[config.mk]
export PLATFORM = asap7
export DESIGN_NAME = op_rr_arbiter
export DESIGN_NICKNAME = d
export VERILOG_FILES = /design/src/rtl/MuxParam_pkg.sv /design/src/rtl/op_rr_arbiter_rr_pick.sv /design/src/rtl/op_rr_arbiter.sv
export SDC_FILE = /design/constraint.sdc
export NUM_CORES = 1
export LEC_CHECK = 0
export BUFFER_PORTS_ARGS = -buffer_cell BUFx2_ASAP7_75t_R
export CAP_MARGIN = 0
export CORE_MARGIN = 0.75
export CORE_UTILIZATION = 40
export CORNER = TC
export CTS_CLUSTER_SIZE = 12
export DETAILED_ROUTE_END_ITERATION = 12
export HOLD_SLACK_MARGIN = 6.0
export PLACE_DENSITY = 0.73
export SLEW_MARGIN = 0
export SYNTH_ARGS = -nofsm -noshare
export SYNTH_HDL_FRONTEND = slang
export SYNTH_SLANG_ARGS = --single-unit
[constraint.sdc]
# times in ps, capacitances in fF
create_clock -name clk -period 358 [get_ports clk]
set_input_delay 71.6 -clock clk [delete_from_list [all_inputs] [get_ports clk]]
set_output_delay 71.6 -clock clk [all_outputs]
set_load 1 [all_outputs]
[src/rtl/MuxParam_pkg.sv]
// Shared types for the mux stage and its round-robin feeder.
// Holds op codes, the memory control word, arbiter state and the rr_next golden pick.
package MuxParam_pkg;

  typedef enum logic [2:0] {
    OP_NOP   = 3'd0,
    OP_LOAD  = 3'd1,
    OP_STORE = 3'd2,
    OP_ADD   = 3'd3,
    OP_SUB   = 3'd4,
    OP_AND   = 3'd5,
    OP_OR    = 3'd6,
    OP_XOR   = 3'd7
  } op_codes_e_t;

  typedef struct packed {
    logic [7:0] addr;
    logic [1:0] size;
    logic       wr_en;
    logic       cacheable;
  } mem_ctl_st_t;

  typedef enum logic {
    EMPTY = 1'b0,
    FULL  = 1'b1
  } arb_state_e_t;

  localparam int unsigned RR_MAX_N = 64;

  // Round-robin winner among n requesters starting at ptr; returns ptr when nothing requests.
  function automatic int unsigned rr_next(input int unsigned n, input int unsigned ptr,
                                          input logic [RR_MAX_N-1:0] req);
    int unsigned idx;
    rr_next = ptr;
    // Walk from the farthest slot back to ptr so the nearest active slot is written last.
    for (int k = RR_MAX_N - 1; k >= 0; k--) begin
      if (k < int'(n)) begin
        idx = (ptr + k) % n;
        if (req[idx]) rr_next = idx;
      end
    end
  endfunction

endpackage

[src/rtl/op_rr_arbiter_rr_pick.sv]
// Combinational priority rotator: first active request at or after ptr, modulo 2**SEL.
module rr_pick import MuxParam_pkg::*; #(
  parameter int SEL = 2
) (
  input  logic [2**SEL-1:0] req,
  input  logic [SEL-1:0]    ptr,
  output logic [SEL-1:0]    winner,
  output logic              any
);

  localparam int N = 2**SEL;

  logic [SEL-1:0] idx;
  logic           found;

  // NOTE: every variable driven here gets a default first, so no path leaves it unassigned and no latch is inferred.
  always_comb begin
    winner = ptr;
    found  = 1'b0;
    idx    = '0;
    for (int k = 0; k < N; k++) begin
      idx = ptr + k[SEL-1:0];
      if (!found && req[idx]) begin
        winner = idx;
        found  = 1'b1;
      end
    end
  end

  assign any = |req;

endmodule

[src/rtl/op_rr_arbiter.sv]
// Round-robin arbiter feeding the mux stage, with a one-deep registered output and valid/ready.
// Optional OP_ARB_LOCK_EN adds a lock input that keeps priority on the granted source.
module op_rr_arbiter import MuxParam_pkg::*; #(
  parameter int SEL    = 2,
  parameter int RST_OP = 0
) (
  input  logic              clk,
  input  logic              rst_n,
  input  logic [2**SEL-1:0] req,
  input  op_codes_e_t       op_in  [2**SEL],
  input  mem_ctl_st_t       ctl_in [2**SEL],
  output logic [2**SEL-1:0] gnt,
  output logic [SEL-1:0]    sel,
  output logic              out_valid,
  input  logic              out_ready,
  output op_codes_e_t       out_op,
  output mem_ctl_st_t       out_ctl,
  output logic [SEL-1:0]    out_src
`ifdef OP_ARB_LOCK_EN
  ,
  input  logic              lock
`endif
);

  localparam logic [SEL-1:0] PTR_STEP = 1;

  arb_state_e_t   state_q, state_d;
  logic [SEL-1:0] ptr_q, ptr_d;
  logic [SEL-1:0] winner;
  logic           any;
  logic           can_load;
  logic           grant;
  logic           hold_ptr;

  rr_pick #(.SEL(SEL)) u_pick (
    .req    (req),
    .ptr    (ptr_q),
    .winner (winner),
    .any    (any)
  );

`ifdef OP_ARB_LOCK_EN
  assign hold_ptr = lock;
`else
  assign hold_ptr = 1'b0;
`endif

  assign can_load = (state_q == EMPTY) || out_ready;
  // Gated by rst_n so nothing is granted, or captured, while reset is held.
  assign grant    = rst_n && can_load && any;
  assign sel      = rst_n ? winner : '0;

  always_comb begin
    gnt = '0;
    if (grant) gnt[winner] = 1'b1;
  end

  always_comb begin
    ptr_d = ptr_q;
    if (grant) ptr_d = hold_ptr ? winner : winner + PTR_STEP;
  end

  always_comb begin
    state_d = state_q;
    case (state_q)
      EMPTY:   if (grant) state_d = FULL;
      FULL:    if (out_ready && !grant) state_d = EMPTY;
      default: state_d = EMPTY;
    endcase
  end

  // NOTE: sequential state uses non-blocking assignments so every register samples pre-edge values.
  always_ff @(posedge clk or negedge rst_n) begin
    if (!rst_n) begin
      state_q <= EMPTY;
      ptr_q   <= '0;
    end else begin
      state_q <= state_d;
      ptr_q   <= ptr_d;
    end
  end

  // The held entry changes only on a capture, so it stays stable under backpressure.
  always_ff @(posedge clk or negedge rst_n) begin
    if (!rst_n) begin
      out_op  <= op_codes_e_t'(RST_OP);
      out_ctl <= '0;
      out_src <= '0;
    end else if (grant) begin
      out_op  <= op_in[winner];
      out_ctl <= ctl_in[winner];
      out_src <= winner;
    end
  end

  assign out_valid = (state_q == FULL);

endmodule

Yosys cells after proc, flatten, opt, wreduce, memory -nomap -nowiden
Index checks and enable logic that the tools add are counted.
W data, S select, Z words.

storage, ports and cells
  flip-flop bits (word level) = 20
  bits in latches = 0
  memory bits (writable) = 0
  ROM bits = 0
  input bits = 67
  output and inout port bits = 24
  word-level logic and storage cells = 61
  memories kept = 0

operators by class
  add/sub/neg operators = 4
  multipliers = 0
  divide/modulo/power cells = 0
  $lt $le $gt $ge = 7
  equality and inequality tests = 0
  shift-type cells = 0
  muxes and demuxes = 27
  bitwise logic cells = 2
  reductions and logical operators = 13

operator list
  cell                   number
  $bmux W12 S2           1
  $mux W12               2
  $lt A2 B3 Y1 const B   5
  $mux W1                10
  $bmux W1 S2            4
  $mux W2                4
  $logic_and A1 B1 Y1    7
  $bmux W3 S2            1
  $mux W3                2
  $add A2 B1 Y2 const B  2
  $add A2 B2 Y2 const B  2
  $logic_not A1 Y1       4
  $mux W4                1
  $reduce_or A4 Y1       1
  $ge A3 B3 Y1 const B   1
  $not A2 Y3             1
  $demux W1 S2           1
  $ge A2 B1 Y1 const B   1
  $pmux W1 S2            1
  $logic_or A1 B1 Y1     1
  $not A1 Y1             1

Logic depth before layout (Yosys ltp)
Gate-level depths: netlist of run 1.

  depth in word-level cells = 17
  gate-level depth with buffers = 7
  depth with buffers taken out = 6

Modules after synthesis
Synthesis of run 1 repeated with hierarchy kept, for this count alone.

unflattened totals
  cell total of the unflattened synthesis = 181
  area, all modules = 27.717 um2

modules (own cells, without submodules)
  module         instances  cells each  area each (um2)  sequential area each (um2)
  op_rr_arbiter  1          165         26.244           7.582
  rr_pick        1          16          1.473            0.000

Worst setup path after synthesis of run 1
Ideal clock, no wire load.

  path kind = register -> output
  from = register ptr_q[1]
  to = output port gnt[2]
  arrival = 242.9 ps
  data required time = 286.4 ps
  setup slack = 43.5 ps
  stages on the path, launching flop included = 8
  path buffers = 2
  cells stage by stage = DFFASRHQNx1 INVx2 OR3x1 AO32x1 OA211x2 BUFx6f BUFx12f AND2x2

between the ends
  longest elaborated chain between the ends = 17
  elaborated cells between the ends (all ways) = 29
  those cells by class = add/sub (3); order compare (2); mux (17); reduce/logical (7)

RTL lines
  element                                                             line                         RTL
  start: declaration                                                  op_rr_arbiter.sv:28          logic [SEL-1:0] ptr_q, ptr_d;
  start signal: assignment                                            op_rr_arbiter.sv:79          ptr_q <= ptr_d;
  branches (longest 11 deep; another with $add A2 B1 Y2)              --
  $mux W2 (*)                                                         op_rr_arbiter_rr_pick.sv:23  if (!found && req[idx]) begin
  $lt A2 B3 Y1 (implied by the code) or $ge A2 B1 Y1 (tied branches)  op_rr_arbiter.sv:55          if (grant) gnt[winner] = 1'b1;
  $logic_and A1 B1 Y1 (implied by the code)                           op_rr_arbiter.sv:55
  $mux W1 (implied by the code)                                       op_rr_arbiter.sv:55
  $demux W1 S2 (*)                                                    op_rr_arbiter.sv:55
  $mux W4 (*)                                                         op_rr_arbiter.sv:55
  end: declaration                                                    op_rr_arbiter.sv:12          output logic [2**SEL-1:0] gnt,

Every way passes the cells marked *. The select of a mux whose other input is x is not followed.

Final worst setup path of run 1
  from = register ptr_q[1]
  to = output port gnt[3]

Same word-level chain as after synthesis.

==> qor.csv, run 1 <==
stage,metric,value,unit
die,std_cell_rows,26,
die,die_h,8.73,um
setup_path,required,286,ps
logic_synthesis,yosys-top-cells-area,"DFFASRHQNx1, AO21x1, AND3x1, AO222x2, INVx1",
placement,io_buffers,90,
timing,hold_slack,43.2,ps
die,start_util,41.4,%
logic_synthesis,yosysWarnings,1,
timing,max_slew_margin,76.7,%
placement,gp_congestion,0.547,
timing,period_needed,359,ps
logic_synthesis,synth_top_area_share,36.3,%
routing,wl_per_cell,1.59,um
die,die_w,8.73,um
power_and_ir_drop,finalPower,385,uW
logic_synthesis,yosysMostFrequentCell,AO21x1,
cts,clkTransAtPathRegs,33,ps
finish,finalNetCount,340,
power_and_ir_drop,power.density,12900,nW/um^2
timing,rsz0062_at_grt,true,
timing,timing.fmax,2790,MHz
setup_path,reg2reg_depth,6,
logic_synthesis,synth_common_cells,"AO21x1, AND3x1, INVx1",
routing,ant_nets,0,
logic_synthesis,synthArstFlopShare,100,%
timing,setup_violations,1,
timing,finalCritPeriodShare,100,%
routing,vias_per_cell,6.24,
routing,drc,0,
placement,place_ws,34.8,ps
global_routing,grt_pass1_vias,1867,
logic_synthesis,avgSynthCellArea,0.129,um^2
cts,clk_latency,45,ps
timing,worst_slew_pin_slew,74.5,ps
setup_path,cp-end-kind,output port,
logic_synthesis,syn_area,20.9,um^2
die,core,50.4,um^2
routing,drtIter0Drc,41,
die,dieArea,76.2,um^2
cts,holdBufCountCts,0,
power_and_ir_drop,leakage,0.0206,uW
timing,drv_slew,0,
logic_synthesis,ys_seq_area_share,36.3,%
timing,worst_slack,-0.694,ps
setup_path,critPathKind,flop to output port,
global_routing,grt_max_degree,33,
placement,dp_hpwl,411,um
cts,cts_num_sinks,20,
global_routing,grt_pass1_wl,841,um
power_and_ir_drop,vdd_drop_max,2.82,mV
timing,skew,3.00,ps
worst_hold_path,hp-class,primary input to async pin,
routing,drt_pass1_iterations,3,
logic_synthesis,ys_seq_elements,20,
finish,layout-area-overhead-vs-synth,42.8,%
finish,insertedDiodeCount,0,
run_status,violations,setup timing,
setup_path,start_kind,flop,
global_routing,globalRouteTotalUtil,8.43,%
cts,cts_made_buffers,3,
logic_synthesis,synth.largest_area_cell,DFFASRHQNx1,
logic_synthesis,syn-instance-count,162,
routing,totalWireLength,513,um
timing,final_hold_viol_count,0,
cts,cts_tree,done,
placement,dp.cells,316,
global_routing,grt.overflow.total,0,
logic_synthesis,synthDistinctLibCells,25,
finish,fin_cells,323,
cts,clockBufferDepth,2,
finish,drive_gt1_share,46.9,%
setup_path,path_max_fanout,4,
run_status,status,"complete, but fails checks",
flow_run,drv_cap,0,
routing,num_vias,2017,
cts,clock-root-buffer,BUFx2,
logic_synthesis,synth_ff_type,DFFASRHQNx1,
setup_path,critical_path_arrival,287,ps
cts,h-tree-depth,1,
die,io-pin-count,91,
[cells by family (layout without fill, tap and decap cells)]
group | Yosys count | after routing | share of synthesized area [%]
compound gates | 58 | 58 | 32.5
buf+inv | 37 | 127 | 11.0
flops | 20 | 20 | 36.3
other cells | 1 | 20 | 0.209
simple gates | 46 | 46 | 20.0
[flip-flops by register name, summed over array words and instances, names as in the netlist]
signal / cells
ptr_q: 2
out_op: 3
out_valid: 1
out_src: 2
out_ctl: 12
[layout by cell type, fill, tap and decap left out, types with 2 or more instances in the layout]
| cell type | instances |
|---|---|
| INVx1 | 22 |
| BUFx2 | 92 |
| AOI21x1 | 3 |
| AO222x2 | 15 |
| BUFx6f | 2 |
| AO22x1 | 2 |
| BUFx3 | 10 |
| TIEHIx1 | 20 |
| AND3x1 | 32 |
| AO21x1 | 33 |
| DFFASRHQNx1 | 20 |
| NOR2x1 | 3 |
| OR3x1 | 3 |
| AND2x2 | 3 |
[per-layer routing]
layer,vias to the layer above,global-route usage [%],wire length (um)
M1,794,-,-
M2,1018,19.4,195
M3,155,14.5,222
M4,50,3.92,57
M5,0,3.83,37
M6,0,0,0
M7,-,0,0
[timing repair]
action	in CTS	in global routing
setup endpoints to repair	3	3
resized for setup	1	0
setup buffers	3	1
pin swaps	0	0
[power by group]
group          switching [uW]  internal (uW)  total [uW]
Combinational             109            130         239
Sequential               12.8            106         118
Clock                    18.7           8.79        27.5
Total                     141            244         385
[final timing paths]
| kind | from | endpoint | slack, ps |
|---|---|---|---|
| hold reg to reg | out_src[1] | out_src[1] | 58 |
| max in group asynchronous | rst_n | out_ctl[1] | 290 |
| setup / recovery | ptr_q[1] | gnt[3] | -0.7 |
| min in group clk | out_ready | out_valid | 51 |
| setup reg to reg | ptr_q[0] | out_ctl[11] | 62 |
| hold / removal | rst_n | out_src[1] | 43 |
[worst max-delay path, cell delays in order (launching register included)]
cell	delay, ps
DFFASRHQNx1	78
INVx2	14
OR3x1	27
AO32x1	36
OA211x2	42
AND3x2	23
BUFx2	20
[final cells by class]
cell class | instances | area (um^2)
clock buffer | 3 | 0.219
fill | 300 | 20.6
sequential | 20 | 7.58
inverter | 23 | 1.02
tie | 20 | 0.875
timing repair buffer | 101 | 7.65
multi-input combinational | 104 | 11.0
tap | 52 | 1.52
[stage by stage]
step / util, % / area [um^2] / TNS, ps
detailed placement: 58.0 / 29.2 / 0
global route: 59.2 / 29.8 / -26.4
global placement: 58.0 / 29.2 / 0
CTS: 59.0 / 29.7 / -1.33
finish: 59.2 / 29.8 / -0.694
floorplan: - / 21.7 / 0
Note: power is estimated with default switching activity, not from simulation.
==> run 2: changes to the inputs <==
--- a/config.mk
+++ b/config.mk
@@ -14,7 +14,9 @@
 export DETAILED_ROUTE_END_ITERATION = 12
 export HOLD_SLACK_MARGIN = 6.0
 export PLACE_DENSITY = 0.73
+export RECOVER_POWER = 50
 export SLEW_MARGIN = 0
 export SYNTH_ARGS = -nofsm -noshare
 export SYNTH_HDL_FRONTEND = slang
 export SYNTH_SLANG_ARGS = --single-unit
+export TNS_END_PERCENT = 100
==> qor.csv, run 2 (synthesized netlist as in run 1, its figures left out) <==
stage,metric,value,unit,change
run_status,status,"complete, but fails checks",,unchanged
run_status,violations,setup timing,,unchanged
global_routing,use_m2,19.4,%,unchanged
global_routing,busiest_layer,M2,,unchanged
timing,setup_violations,1,,unchanged
setup_path,required,286,ps,about the same
cts,clkTransAtPathRegs,32,ps,was 33 ps
routing,totalWireLength,513,um,unchanged
global_routing,globalRouteTotalUtil,8.43,%,unchanged
finish,reg_top3,"out_ctl x12, out_op x3",,unchanged
finish,design_area,29.8,um^2,about the same
cts,clockBufferDepth,2,,unchanged
finish,insertedDiodeCount,0,,unchanged
routing,vias_per_cell,6.24,,unchanged
power_and_ir_drop,vdd_drop_max,2.82,mV,about the same
finish,fillers,301,,was 300
timing,worst_slack,-0.694,ps,unchanged
worst_hold_path,min_to,out_valid,,
cts,cts_made_buffers,3,,unchanged
cts,holdBufCountCts,0,,unchanged
timing,worst_slew_pin_slew,91.8,ps,was 74.5 ps
die,core,50.4,um^2,unchanged
power_and_ir_drop,p_seq_share,30.7,%,about the same
finish,final_common_cell,BUFx2,,unchanged
timing,skew,3.00,ps,unchanged
timing,rsz0062_at_grt,true,,unchanged
global_routing,grt_pass1_wl,841,um,unchanged
finish,drive_gt1_share,46.9,%,unchanged
timing,drv_slew,0,,unchanged
global_routing,m3_usage,14.5,%,unchanged
setup_path,r2r_slack,62,ps,about the same
power_and_ir_drop,pwr-share-clk,7.2,%,about the same
setup_path,r2r-start,ptr_q[0],,unchanged
finish,finalNetCount,340,,unchanged
die,dieArea,76.2,um^2,unchanged
finish,layout.cells.most_common_list,"BUFx2, AO21x1, AND3x1",,unchanged
die,start_util,41.4,%,unchanged
global_routing,grt.overflow.total,0,,unchanged
routing,drtIter0Drc,41,,unchanged
setup_path,path_cells,"INVx2, OR3x1, AO32x1, OA211x2, AND3x2, BUFx2",,unchanged
global_routing,grt_pass1_vias,1867,,unchanged
worst_hold_path,min_path_cells,3,,
power_and_ir_drop,p_sw,141,uW,about the same
global_routing,grt_max_degree,33,,unchanged
setup_path,max_stage_delay,78,ps,about the same
setup_path,critical_path_arrival,287,ps,about the same
worst_hold_path,hp-class,primary input to flop,,was primary input to async pin
placement,dp_hpwl,411,um,unchanged
power_and_ir_drop,sw_frac_of_total,36.6,%,about the same
timing,period_needed,359,ps,unchanged
cts,clock-root-buffer,BUFx2,,unchanged
routing,drc,0,,unchanged
timing,max_slew_margin,71.3,%,was 76.7%
routing,ant_nets,0,,unchanged
timing,finalCritPeriodShare,100,%,unchanged
cts,clk_latency,45,ps,about the same
power_and_ir_drop,leakage,0.0205,uW,was 0.0206 uW
timing,setup_tns,-0.694,ps,unchanged
global_routing,use_m4,3.92,%,unchanged
routing,wl_per_cell,1.59,um,unchanged
flow_run,drv_cap,0,,unchanged
power_and_ir_drop,p_int,244,uW,about the same
routing,drt_pass1_iterations,3,,unchanged
placement,io_buffers,90,,unchanged
cts,cts_num_sinks,20,,unchanged
finish,regMostFlops,out_ctl,,unchanged
cts,cts_tree,done,,unchanged
setup_path,critical-path-slowest-cell,DFFASRHQNx1,,unchanged
finish,layout-area-overhead-vs-synth,42.7,%,was 42.8%
finish,utilization,59.1,%,was 59.2%
die,die_w,8.73,um,unchanged
placement,place_area,29.2,um^2,unchanged
timing,timing.fmax,2790,MHz,unchanged
setup_path,cp-end-kind,output port,,unchanged
setup_path,reg2reg_depth,6,,unchanged
setup_path,critPathKind,flop to output port,,unchanged
cts,h-tree-depth,1,,unchanged
die,die_h,8.73,um,unchanged
setup_path,path_max_fanout,4,,unchanged
setup_path,reg2reg_to,out_ctl[11],,unchanged
setup_path,start_kind,flop,,unchanged
timing,final_hold_viol_count,0,,unchanged
routing,num_vias,2017,,unchanged
placement,gp_congestion,0.547,,unchanged
worst_hold_path,hp-start,out_ready,,
die,io-pin-count,91,,unchanged
power_and_ir_drop,power.density,12900,nW/um^2,about the same
finish,largest_register_ffs,12,,unchanged
power_and_ir_drop,comb_power_share,62.1,%,about the same
die,std_cell_rows,26,,unchanged
==> run 2: cell count changes in the layout (fill, tap and decap cells not counted) <==
cell	previous run	this run
BUFx2	92	93
BUFx3	10	9
==> run 2: critical path, delay by kind of cell, from the launching register on <==
| family | cells | cell delay (ps) |
|---|---|---|
| AO/OA/AOI/OAI | 2 | 78 |
| buffers and inverters | 2 | 34 |
| flip-flops | 1 | 78 |
| AND/OR/NAND/NOR | 2 | 51 |
==> run 2: cell type report <==
type | instances | area [um^2] | area share (%)
Tap cell | 52 | 1.52 | 5.09
Tie cell | 20 | 0.875 | 2.93
Multi-Input combinational cell | 104 | 11.0 | 36.8
Inverter | 23 | 1.02 | 3.42
Clock buffer | 3 | 0.219 | 0.733
Sequential cell | 20 | 7.58 | 25.4
Timing Repair Buffer | 101 | 7.64 | 25.6
==> run 2: how the worst max path moves through the flow <==
stage | from | slack, ps | cells past startpoint | endpoint
CTS | ptr_q[1] | -1 | 6 | gnt[3]
global placement | req[0] | 36 | 7 | gnt[3]
detailed placement | req[0] | 35 | 7 | gnt[3]
global route | ptr_q[1] | -11 | 6 | gnt[3]
finish | ptr_q[1] | -0.7 | 6 | gnt[3]
floorplan | ptr_q[1] | 44 | 7 | gnt[2]
==> run 2: repair_timing <==
item / in CTS / in global routing
resized for setup: 1 / 0
setup endpoints to repair: 3 / 3
setup buffers: 3 / 1
==> run 2: per-stage QoR <==
stage / total power, uW / setup slack, ps / hold WS, ps / std cells
3_5_place_dp: 352 / 34.8 / 60.5 / 316
3_3_place_gp: 350 / 35.8 / 58.8 / 316
4_1_cts: 384 / -1.33 / 45.1 / 322
2_1_floorplan: 292 / 43.5 / 50.4 / 181
6_report: 385 / -0.694 / 50.9 / 323
5_1_grt: 402 / -11.3 / 49.6 / 323
==> run 2: routing by layer <==
layer / share of wire, % / vias up / wire, um
M5: 7.2 / 0 / 37
M3: 43 / 155 / 222
M6: 0 / 0 / 0
M7: 0 / - / 0
M2: 38 / 1018 / 195
M4: 11 / 50 / 57
M1: - / 794 / -
==> run 2: power groups by stage <==
stage / logic (uW) / clock network (uW) / registers [uW]
2_1_floorplan: 172 / 0 / 119
3_3_place_gp: 229 / 0 / 121
3_5_place_dp: 230 / 0 / 121
4_1_cts: 237 / 28.1 / 119
6_report: 239 / 27.5 / 118
5_1_grt: 252 / 29.8 / 120
==> run 3: changes to the inputs <==
--- a/config.mk
+++ b/config.mk
@@ -6,7 +6,7 @@
 export NUM_CORES = 1
 export LEC_CHECK = 0
 export BUFFER_PORTS_ARGS = -buffer_cell BUFx2_ASAP7_75t_R
-export CAP_MARGIN = 0
+export CAP_MARGIN = 20
 export CORE_MARGIN = 0.75
 export CORE_UTILIZATION = 40
 export CORNER = TC
@@ -15,7 +15,6 @@
 export HOLD_SLACK_MARGIN = 6.0
 export PLACE_DENSITY = 0.73
 export RECOVER_POWER = 50
-export SLEW_MARGIN = 0
 export SYNTH_ARGS = -nofsm -noshare
 export SYNTH_HDL_FRONTEND = slang
 export SYNTH_SLANG_ARGS = --single-unit
==> constraint.sdc (replaced) <==
# times in ps, capacitances in fF
create_clock -name clk -period 358 [get_ports clk]
set_input_delay 71.6 -clock clk [delete_from_list [all_inputs] [get_ports clk]]
set_output_delay 71.6 -clock clk [all_outputs]
set_load 10 [all_outputs]
==> qor.csv, run 3 (synthesized netlist as in run 1, its figures left out) <==
stage,metric,value,unit,change
setup_path,reg2reg_depth,9,,was 6
timing,worst_slew_pin_slew,91.6,ps,was 91.8 ps
placement,place_ws,17.5,ps,was 34.8 ps
finish,finalNetCount,344,,was 340
setup_path,crit_family,compound AO/OA/AOI/OAI gates,,unchanged
global_routing,grt.overflow.total,0,,unchanged
finish,regMostFlops,out_ctl,,unchanged
finish,layout-area-overhead-vs-synth,45.9,%,was 42.7%
finish,fillers,301,,unchanged
finish,final_common_cell,BUFx2,,unchanged
die,std_cell_rows,26,,unchanged
setup_path,required,286,ps,about the same
routing,route.m3.wl,233,um,was 222 um
power_and_ir_drop,finalPower,506,uW,was 385 uW
routing,drc,0,,unchanged
setup_path,critPathKind,flop to output port,,unchanged
setup_path,path_cells,"BUFx3, AOI21x1, AO32x1, OA211x2, AND3x2, BUFx6f",,"was INVx2, OR3x1, AO32x1, OA211x2, AND3x2, BUFx2"
worst_hold_path,hp-class,primary input to flop,,unchanged
setup_path,start_kind,flop,,unchanged
placement,dp.cells,317,,was 316
worst_hold_path,hp-start,out_ready,,unchanged
routing,m2Wirelength,186,um,was 195 um
placement,gp_congestion,0.541,,was 0.547
cts,clockBufferDepth,2,,unchanged
global_routing,globalRouteTotalUtil,8.42,%,was 8.43%
setup_path,max_stage_delay,74,ps,was 78 ps
worst_hold_path,min_to,out_valid,,unchanged
setup_path,r2r_slack,12,ps,was 62 ps
timing,timing.fmax,2780,MHz,was 2790 MHz
cts,clkTransAtPathRegs,37,ps,was 32 ps
die,die_h,8.73,um,unchanged
timing,period_needed,359,ps,about the same
setup_path,path_buf_inv,2,,unchanged
timing,skew,5.05,ps,was 3.00 ps
setup_path,reg2reg_to,out_ctl[5],,was out_ctl[11]
finish,reg_top3,"out_ctl x12, out_op x3",,unchanged
setup_path,critical-path-slowest-cell,DFFASRHQNx1,,unchanged
timing,worst_slack,-1.40,ps,was -0.694 ps
placement,dp_hpwl,407,um,was 411 um
cts,h-tree-depth,1,,unchanged
cts,cts_tree,done,,unchanged
cts,cts_num_sinks,20,,unchanged
setup_path,critical_path_arrival,288,ps,was 287 ps
timing,max_slew_margin,71.4,%,was 71.3%
global_routing,grt_max_degree,32,,was 33
routing,drtIter0Drc,21,,was 41
routing,num_vias,2022,,was 2017
finish,insertedDiodeCount,0,,unchanged
cts,clk_latency,48,ps,was 45 ps
finish,layout.cells.most_common_list,"BUFx2, AO21x1, AND3x1",,unchanged
routing,wl_per_cell,1.59,um,about the same
cts,clock-root-buffer,BUFx2,,unchanged
placement,io_buffers,90,,unchanged
finish,design_area,30.5,um^2,was 29.8 um^2
setup_path,worstSetupPathDepth,6,,unchanged
setup_path,path_max_fanout,4,,unchanged
placement,place_area,29.2,um^2,about the same
setup_path,cp-end-kind,output port,,unchanged
routing,totalWireLength,520,um,was 513 um
flow_run,drv_cap,0,,unchanged
power_and_ir_drop,vdd_drop_max,3.55,mV,was 2.82 mV
setup_path,r2r-start,ptr_q[0],,unchanged
power_and_ir_drop,leakage,0.0218,uW,was 0.0205 uW
die,start_util,41.4,%,unchanged
run_status,violations,setup timing,,unchanged
finish,drive_gt1_share,47.8,%,was 46.9%
timing,finalCritPeriodShare,100,%,about the same
run_status,status,"complete, but fails checks",,unchanged
timing,setup_violations,2,,was 1
cts,cts_made_buffers,3,,unchanged
power_and_ir_drop,power.density,16600,nW/um^2,was 12900 nW/um^2
timing,rsz0062_at_grt,true,,unchanged
routing,route.m4.wl,61,um,was 57 um
routing,vias_per_cell,6.16,,was 6.24
die,io-pin-count,91,,unchanged
routing,drt_pass1_iterations,4,,was 3
timing,drv_slew,0,,unchanged
finish,fin_cells,328,,was 323
die,dieArea,76.2,um^2,unchanged
global_routing,grt_pass1_wl,826,um,was 841 um
timing,final_hold_viol_count,0,,unchanged
routing,ant_nets,0,,unchanged
finish,largest_register_ffs,12,,unchanged
global_routing,grt_pass1_vias,1940,,was 1867
die,die_w,8.73,um,unchanged
die,core,50.4,um^2,unchanged
worst_hold_path,min_path_cells,3,,unchanged
timing,hold_slack,48.8,ps,was 50.9 ps
==> run 3: worst max-delay path by stage <==
| stage | from | to | slack (ps) |
|---|---|---|---|
| 2_1_floorplan | ptr_q[1] | gnt[1] | 7 |
| 3_3_place_gp | req[0] | gnt[3] | 20 |
| 3_5_place_dp | req[0] | gnt[3] | 18 |
| 4_1_cts | ptr_q[1] | gnt[3] | -5 |
| 5_1_grt | ptr_q[0] | gnt[0] | -12 |
| 6_report | ptr_q[0] | gnt[3] | -1 |
==> run 3: worst register-to-register path, delay by kind of cell, from the launching register on <==
kind,cells,stage delay (ps)
buf+inv,4,106
compound gates,3,78
flops,1,74
simple gates,2,71
==> run 3: repair_timing <==
action / 4_1_cts / 5_1_grt
setup endpoints to repair: 4 / 5
resized for setup: 10 / 6
hold buffers: 0 / 0
cloned: 0 / 0
pin swaps: 3 / 5
setup buffers: 6 / 1
==> run 3: layout make-up <==
| type | instances | area, um^2 | share of cell area, % |
|---|---|---|---|
| Tap cell | 52 | 1.52 | 4.97 |
| Inverter | 23 | 1.02 | 3.35 |
| Multi-Input combinational cell | 104 | 11.0 | 36.0 |
| Timing Repair Buffer | 105 | 8.24 | 27.0 |
| Clock buffer | 3 | 0.219 | 0.717 |
| Clock inverter | 1 | 0.0729 | 0.239 |
| Sequential cell | 20 | 7.58 | 24.9 |
| Tie cell | 20 | 0.875 | 2.87 |
==> run 3: report_power, final <==
part | switching (uW) | internal [uW] | leakage, uW | total, uW
registers | 11.4 | 105 | 0.00345 | 117
logic | 221 | 138 | 0.0181 | 358
clock network | 21.1 | 9.87 | 0.000281 | 31.0
==> run 3: metal layers <==
layer,part of all wire (%),GRT usage [%]
M7,0,0
M6,0,0
M5,7.3,4.06
M4,12,3.81
M3,45,16.0
M2,36,17.5
==> run 3: through the flow <==
step | setup TNS [ps] | util (%)
after floorplan | 0 | -
after global placement | 0 | 58.0
after detailed placement | 0 | 58.0
after CTS | -8.63 | 60.0
after global routing | -39.7 | 60.5
final | -2.44 | 60.5
